<file path="src/rtl/ysyx_22040729_rf_pkg.sv">
// Shared defaults and helpers for the ysyx_22040729 multi-port register file.
package ysyx_22040729_rf_pkg;

  localparam int REGI_DEPTH_DEF = 32;
  localparam int DATA_WIDTH_DEF = 64;

  // Index of the hard-wired zero register.
  localparam int unsigned REG_ZERO = '0;

  function automatic int addr_w(input int depth);
    return $clog2(depth);
  endfunction

endpackage

</file>
<file path="src/rtl/ysyx_22040729_rf_wsel.sv">
// Write-port priority resolver: reports the highest-index enabled port that
// targets qaddr, together with its data and busy-clear request.
module ysyx_22040729_rf_wsel #(
  parameter int NW         = 1,
  parameter int AW         = 5,
  parameter int DATA_WIDTH = 64
) (
  input  logic [NW-1:0]            wen,
  input  logic [NW*AW-1:0]         waddr,
  input  logic [NW*DATA_WIDTH-1:0] wdata,
  input  logic [NW-1:0]            wclr,
  input  logic [AW-1:0]            qaddr,
  output logic                     hit,
  output logic [DATA_WIDTH-1:0]    data,
  output logic                     clr
);

  // NOTE: every output gets a default before the loop so no latch is inferred.
  always_comb begin
    hit  = 1'b0;
    data = '0;
    clr  = 1'b0;
    // Ascending scan: a later (higher-index) match overrides earlier ones.
    for (int i = 0; i < NW; i++) begin
      if (wen[i] && (waddr[i*AW +: AW] == qaddr)) begin
        hit  = 1'b1;
        data = wdata[i*DATA_WIDTH +: DATA_WIDTH];
        clr  = wclr[i];
      end
    end
  end

endmodule

</file>
<file path="src/rtl/ysyx_22040729_mp_regfile.sv">
// Multi-port integer register file with write priority, optional write-to-read
// bypass and a per-register busy scoreboard.
module ysyx_22040729_mp_regfile
  import ysyx_22040729_rf_pkg::*;
#(
  parameter  int REGI_DEPTH = REGI_DEPTH_DEF,
  parameter  int DATA_WIDTH = DATA_WIDTH_DEF,
  parameter  int NR         = 2,
  parameter  int NW         = 1,
  parameter  int BYPASS     = 1,
  localparam int AW         = addr_w(REGI_DEPTH)
) (
  input  logic                     clk,
  input  logic                     rst,
  input  logic [NW-1:0]            wen,
  input  logic [NW*AW-1:0]         waddr,
  input  logic [NW*DATA_WIDTH-1:0] wdata,
  input  logic [NW-1:0]            wclr,
  input  logic [NR*AW-1:0]         raddr,
  output logic [NR*DATA_WIDTH-1:0] rdata,
  output logic [NR-1:0]            rbusy,
  input  logic                     set_en,
  input  logic [AW-1:0]            set_addr,
  output logic [REGI_DEPTH-1:0]    busy_vec
);

  logic [DATA_WIDTH-1:0] rf [REGI_DEPTH];
  logic [REGI_DEPTH-1:0] busy;

  // Resolved write per architectural register (register 0 never written).
  logic [REGI_DEPTH-1:1] w_hit;
  logic [REGI_DEPTH-1:1] w_clr;
  logic [DATA_WIDTH-1:0] w_data [1:REGI_DEPTH-1];

  for (genvar r = 1; r < REGI_DEPTH; r++) begin : g_wr
    ysyx_22040729_rf_wsel #(
      .NW(NW), .AW(AW), .DATA_WIDTH(DATA_WIDTH)
    ) u_wsel (
      .wen  (wen),
      .waddr(waddr),
      .wdata(wdata),
      .wclr (wclr),
      .qaddr(AW'(r)),
      .hit  (w_hit[r]),
      .data (w_data[r]),
      .clr  (w_clr[r])
    );
  end

  // NOTE: the whole array is cleared on reset, so it maps to flops, not RAM.
  always_ff @(posedge clk) begin
    // NOTE: state is updated with non-blocking assignments only.
    rf[REG_ZERO]   <= '0;
    busy[REG_ZERO] <= 1'b0;
    if (rst) begin
      for (int r = 1; r < REGI_DEPTH; r++) rf[r] <= '0;
      busy[REGI_DEPTH-1:1] <= '0;
    end else begin
      for (int r = 1; r < REGI_DEPTH; r++) begin
        if (w_hit[r]) rf[r] <= w_data[r];
        // A fresh issue outranks a writeback clear of the same register.
        if (set_en && (set_addr == AW'(r))) busy[r] <= 1'b1;
        else if (w_hit[r] && w_clr[r])      busy[r] <= 1'b0;
      end
    end
  end

  assign busy_vec = busy;

  for (genvar p = 0; p < NR; p++) begin : g_rd
    logic [AW-1:0]         ra;
    logic [DATA_WIDTH-1:0] rd;
    logic                  rb;
    logic                  b_hit;
    logic [DATA_WIDTH-1:0] b_data;
    logic                  b_clr;

    assign ra = raddr[p*AW +: AW];

    if (BYPASS != 0) begin : g_byp
      ysyx_22040729_rf_wsel #(
        .NW(NW), .AW(AW), .DATA_WIDTH(DATA_WIDTH)
      ) u_wsel (
        .wen  (wen),
        .waddr(waddr),
        .wdata(wdata),
        .wclr (wclr),
        .qaddr(ra),
        .hit  (b_hit),
        .data (b_data),
        .clr  (b_clr)
      );
    end else begin : g_nobyp
      assign b_hit  = 1'b0;
      assign b_data = '0;
      assign b_clr  = 1'b0;
    end

    always_comb begin
      rd = '0;
      rb = 1'b0;
      if (!rst && (ra != AW'(REG_ZERO))) begin
        rd = rf[ra];
        rb = busy[ra];
        if (b_hit) begin
          rd = b_data;
          if (b_clr) rb = 1'b0;
        end
      end
    end

    assign rdata[p*DATA_WIDTH +: DATA_WIDTH] = rd;
    assign rbusy[p]                          = rb;
  end

endmodule

</file>
<file path="config.mk">
export PLATFORM = ihp-sg13g2
export DESIGN_NAME = ysyx_22040729_mp_regfile
export DESIGN_NICKNAME = d
export VERILOG_FILES = /design/src/rtl/ysyx_22040729_rf_pkg.sv /design/src/rtl/ysyx_22040729_rf_wsel.sv /design/src/rtl/ysyx_22040729_mp_regfile.sv
export SDC_FILE = /design/constraint.sdc
export NUM_CORES = 2
export LEC_CHECK = 0
export BUFFER_PORTS_ARGS = -buffer_cell sg13g2_buf_2
export CAP_MARGIN = 10
export CORE_ASPECT_RATIO = 0.75
export CORE_MARGIN = 25
export CORE_UTILIZATION = 58
export DETAILED_ROUTE_END_ITERATION = 6
export PLACE_DENSITY = 0.79
export SKIP_CTS_REPAIR_TIMING = 1
export SYNTH_ARGS = -nofsm -noshare
export SYNTH_HDL_FRONTEND = slang
export SYNTH_HIERARCHICAL = 1
export SYNTH_SLANG_ARGS = --single-unit
</file>
<file path="constraint.sdc">
create_clock -name clk -period 1.8 [get_ports clk]
set_input_delay 0.36 -clock clk [delete_from_list [all_inputs] [get_ports clk]]
set_output_delay 0.36 -clock clk [all_outputs]
set_load 0.02 [all_outputs]
</file>
---- Word-level counts from Yosys, hierarchy flattened ----
Memory sizes are Yosys's and may differ from the RTL's.
Cells that the tools add are included.
word-level totals
  memories kept ........................... 1
  bits in latches ......................... 0
  bits of input ports ..................... 89
  output and inout port bits .............. 162
  logic and storage cells ................. 561
  register bits after elaboration ......... 31
  bits in writable memories ............... 2048
  memory bits (read-only) ................. 0
cells by class
  add/subtract/negate cells ............... 0
  reductions and logical operators ........ 131
  magnitude comparators ................... 2
  shifts and indexed selects .............. 0
  bitwise operators ....................... 31
  multiplexer cells ....................... 301
  $mul .................................... 0
  divide/modulo/power cells ............... 0
  eq/ne operators ......................... 64
memories
  memory  depth  width  rd ports  clocked after Yosys merged registers in  wr ports  line                            text
  rf      32     64     2         0                                        32        ysyx_22040729_mp_regfile.sv:27  logic [DATA_WIDTH-1:0] rf [REGI_DEPTH];
operators by type and width
  kind                                                                           count
  64-bit two-way mux                                                             68
  1-bit two-way mux                                                              231
  5-bit == test (second input constant)                                          32
  1-bit logical AND                                                              97
  5-bit by 4-bit == test with 1-bit output (second input constant)               16
  2-bit nonzero test                                                             31
  5-bit by 3-bit == test with 1-bit output (second input constant)               8
  1-bit OR                                                                       31
  5-bit by 2-bit == test with 1-bit output (second input constant)               4
  5-bit by 6-bit less-than comparator with 1-bit output (second input constant)  2
  1-bit binary-select mux with 5-bit select                                      2
  5-bit by 1-bit == test with 1-bit output (second input constant)               2
  5-bit == test                                                                  2
  5-bit nonzero test                                                             2
  1-bit zero test                                                                1

---- Logic depth before layout (Yosys ltp) ----
  depth in word-level cells ............... 7
  gate-level depth with buffers ........... 13
  mapped depth without buffers ............ 8

---- Cells and area by module ----
The synthesis kept the hierarchy.
by module, submodules not included
  module                    times used  sequential area each (µm²)  area each (µm²)  cells each
  ysyx_22040729_mp_regfile  1           98712.4                     219727.9         11943
  ysyx_22040729_rf_wsel     33          0.0                         1701.9           155

---- Worst setup path after synthesis ----
OpenSTA, ideal clock, no wires.
  path type ............................... input-to-output
  from .................................... in waddr[3]
  to ...................................... out rdata[19]
  path slack .............................. -0.192 ns
  stages on the path ...................... 12
  path buffers ............................ 5
  arrival time ............................ 1.632 ns
  data required time ...................... 1.440 ns
  cell sequence ........................... xnor2_1 -> nand4_1 -> buf_4 -> buf_4 -> nor2_1 -> inv_1 -> buf_4 -> nand2_1 -> buf_2 -> buf_2 -> nor2_1 -> nor4_1
on the way
  cells in the longest elaborated chain, start to end .. 5
  elaborated cells on any way between the ends .. 6
  classes of those cells .................. 1 x eq/ne; 4 x mux; 1 x reduce/logical
ends and longest elaborated chain
  item                     line                             text
  start, declared          ysyx_22040729_mp_regfile.sv:16   input logic [NW*AW-1:0] waddr,
  5-bit == test            ysyx_22040729_rf_wsel.sv:25      if (wen[i] && (waddr[i*AW +: AW] == qaddr)) begin
  1-bit logical AND        ysyx_22040729_rf_wsel.sv:25
  1-bit two-way mux        ysyx_22040729_rf_wsel.sv:25
  named net g_rd[0].b_hit  ysyx_22040729_mp_regfile.sv:74   logic b_hit;
  64-bit two-way mux       ysyx_22040729_mp_regfile.sv:105  if (b_hit) begin
  64-bit two-way mux       ysyx_22040729_mp_regfile.sv:102  if (!rst && (ra != AW'(REG_ZERO))) begin
  end, declared            ysyx_22040729_mp_regfile.sv:20   output logic [NR*DATA_WIDTH-1:0] rdata,
The timed path passes the listed nets, and every way through them passes these cells.

---- Final worst setup path ----
  from .................................... in raddr[5]
  to ...................................... out rdata[107]
on the way
  cells in the longest elaborated chain, start to end .. 5
  elaborated cells on any way between the ends .. 9
  classes of those cells .................. 1 x eq/ne; 4 x mux; 3 x reduce/logical; 1 x memory
ends and longest elaborated chain
  item                                                                             line                             text
  start, declared                                                                  ysyx_22040729_mp_regfile.sv:19   input logic [NR*AW-1:0] raddr,
  parallel branches: the longest is 4 deep, another holds memory read 32 x 64 bit  --
  64-bit two-way mux *                                                             ysyx_22040729_mp_regfile.sv:102
Every way passes the cells marked *.

==> qor.yml <==
io_buffers: 249
yosys_register_bits: 2015
reg2reg_depth: 3
grt_use_metal3_pct: 36.5
finalSetupViolCount: 922
clock_path_buffers: 4
ys_types: 36
syn_area_per_cell_sq_um: 16.2
fmax_ghz: 0.342
pwr_density_cell_nw_per_um2: 346
r2r_start: "rf[10][52]$_SDFFCE_PN0P_"
synthCells: 17100
worst-setup-path-type: "in2out"
clk_pin_slew_ns: 0.03
vias: 161000
violations: "max-fanout violations, negative setup slack"
vias_per_cell: 7.21
grt-busiest-layer: "Metal2"
syn_area_sq_um: 276000
die-width_um: 846
ff2ff_setup_slack_ns: 1.08
start_kind: "primary input"
max_stage_delay_ns: 0.80
dp.final_hpwl_mm: 782
grt_max_degree: 9
period_needed_ns: 2.93
grt_pass1_wl_mm: 1320
cts_tree: "done"
final.hold.worst_slack_ns: 0.232
hp-class: "in2reg"
initial_utilization_pct: 58.4
core_sq_um: 472000
n_fill_cell: 17900
synth.area.top_cells: "dfrbpq_1 36%, mux4_1 13%, nor3_2 7.8%"
area_delta_synth_final_pct: 26.5
seq_area_frac_synth_pct: 35.8
skew_ns: 0
finalHoldViolations: 0
io_pins: 251
cp.required_ns: 1.44
fanout_violations: 7
tap_cells: 0
worst-path-max-fanout: 7
yosysWarnings: 36
cts_max_level: 6
crit_start: "raddr[5]"
wirelength_mm: 1030
synth_top_area_share_pct: 35.8
metal2_usage_pct: 43.7
grt_usage_pct: 21.8
tightest_slew_ns: 0.969
path_cells: "buf_16 > buf_16 > buf_1 > nor2b_2 > buf_8 > buf_8 > a221oi_1 > nor4_2 > o21ai_1 > o21ai_1 > buf_8 > buf_16"
cts-buffers-inserted: 325
drcViolationCount: 0
grtUsagemetal4_pct: 5.42
drtAntennaViolNets: 0
end_kind: "output port"
rsz0062_at_grt: "true"
nNetsFinal: 22400
yosys.area.top_type: "dfrbpq_1"
arrival_ns: 2.57
drt_iter0_markers: 20700
die_y_um: 647
dieArea_sq_um: 548000
gr-total-overflow: 0
crit_slowest_cell: "o21ai_1"
drv_cap: 0
dr.pass1.iters: 6
power.static_leakage_nw: 10900
ir_worst_vdd_mv: 12.6
antenna_found_initial: 20
layout-drive-gt1-share_pct: 21.1
root_buffer: "buf_16"
wl_per_cell_um: 45.9
synthFlopType: "dfrbpq_1"
rows: 157
place_congestion: 0.665
grt_pass1_vias: 141000
clk_latency_ns: 0.44
slew_headroom_pct: 61.4
slew_violations: 0
cts_sinks: 2015
timing.rr.end: "rf[10][52]$_SDFFCE_PN0P_"
cp-endpoint: "rdata[107]"
finalCritPeriodShare_pct: 163
status: "finished with violations"
tns_ns: -137.73
fin_ws_ns: -1.13
## metal layers
metal / wire length [um] / up-vias
Metal1: - / 67900
Metal3: 449000 / 16900
Metal2: 375000 / 74500
Metal5: 39000 / -
Metal4: 164000 / 1831
## sequential cells by signal, indices dropped and copies added, names as in the netlist
name and flops:
busy_vec 31, rf 1984
## placed cells by master (no fill, tap or decap), drive strengths merged
cell type,netlist,final
nor2,265,265
or2,44,44
tielo,1,91
tiehi,1,2111
a221oi,130,130
a21o,4,4
or3,2,2
nor4,47,47
inv,2165,2166
nand3,81,81
antennanp,0,29
a22oi,133,133
and3,2,2
nor2b,21,21
nor3,2265,2265
mux4,911,911
xnor2,132,132
and2,14,14
a21oi,2051,2051
mux2,390,390
nand2,2154,2154
buf,1700,4770
nand2b,2181,2181
dfrbpq,2015,2015
nand4,61,61
o21ai,265,265
or4,4,4
nand3b,19,19
## worst min-delay path by stage
stage,from,depth (start not counted),slack [ns],to
final,wdata[33],5,0.23,rf[5][33]$_SDFFCE_PN0P_
after global routing,wdata[33],5,0.08,rf[5][33]$_SDFFCE_PN0P_
after CTS,wdata[18],5,0.03,rf[5][18]$_SDFFCE_PN0P_
after detailed placement,rf[3][14]$_SDFFCE_PN0P_,2,0.31,rf[3][14]$_SDFFCE_PN0P_
after global placement,rf[3][32]$_SDFFCE_PN0P_,2,0.30,rf[3][32]$_SDFFCE_PN0P_
after floorplan,rf[7][5]$_SDFFCE_PN0P_,2,0.29,rf[7][5]$_SDFFCE_PN0P_
## cell families after synthesis
logic type / share of synthesized area [%]
AOI/OAI and AO/OA: 8.84
xor gates and xnor gates: 0.694
buffers and inverters: 13.9
DFF: 35.8
muxes: 15.1
other: 0.00526
and+or+nand+nor: 25.6
## where the power goes
part | switching [W] | internal, W
logic | 0.0101 | 0.00786
registers | 0.0000188 | 0.0607
clock network | 0.0155 | 0.0266
## cell usage after synthesis, drive strengths merged (130+ instances only)
library cell	instances
xnor2	132
a22oi	133
mux2	390
nor3	2265
dfrbpq	2015
a221oi	130
buf	1700
inv	2165
o21ai	265
a21oi	2051
mux4	911
nor2	265
nand2b	2181
nand2	2154
## worst max-delay path: cells and delay by family
kind | cells | cell delay, ns
AOI/OAI and AO/OA | 3 | 1.16
buffers and inverters | 7 | 0.77
and+or+nand+nor | 2 | 0.25
## cell type report
class	count	area (sq um)	share of cell area, %
Antenna cell	29	158	0.0452
Tie cell	2202	16000	4.58
Sequential cell	2015	98800	28.3
Multi-Input combinational cell	11200	140000	40.1
Timing Repair Buffer	4441	67200	19.3
Inverter	2165	11800	3.39
Clock buffer	329	14900	4.28
Clock inverter	1	5.44	0.00156
## per-stage QoR
| step | instances | instance area [sq um] | total power [W] | util, % | worst slack, ns |
|---|---|---|---|---|---|
| after floorplan | 19300 | 292000 | 0.0704 | - | -0.0291 |
| after global placement | 21800 | 323000 | 0.0768 | 68.3 | -1.44 |
| after detailed placement | 21800 | 323000 | 0.0770 | 68.4 | -1.42 |
| after CTS | 22100 | 338000 | 0.118 | 71.5 | -1.42 |
| after global routing | 22300 | 349000 | 0.122 | 73.8 | -1.13 |
| final | 22400 | 349000 | 0.121 | 73.9 | -1.13 |
Power figures use the tool's default switching activity.
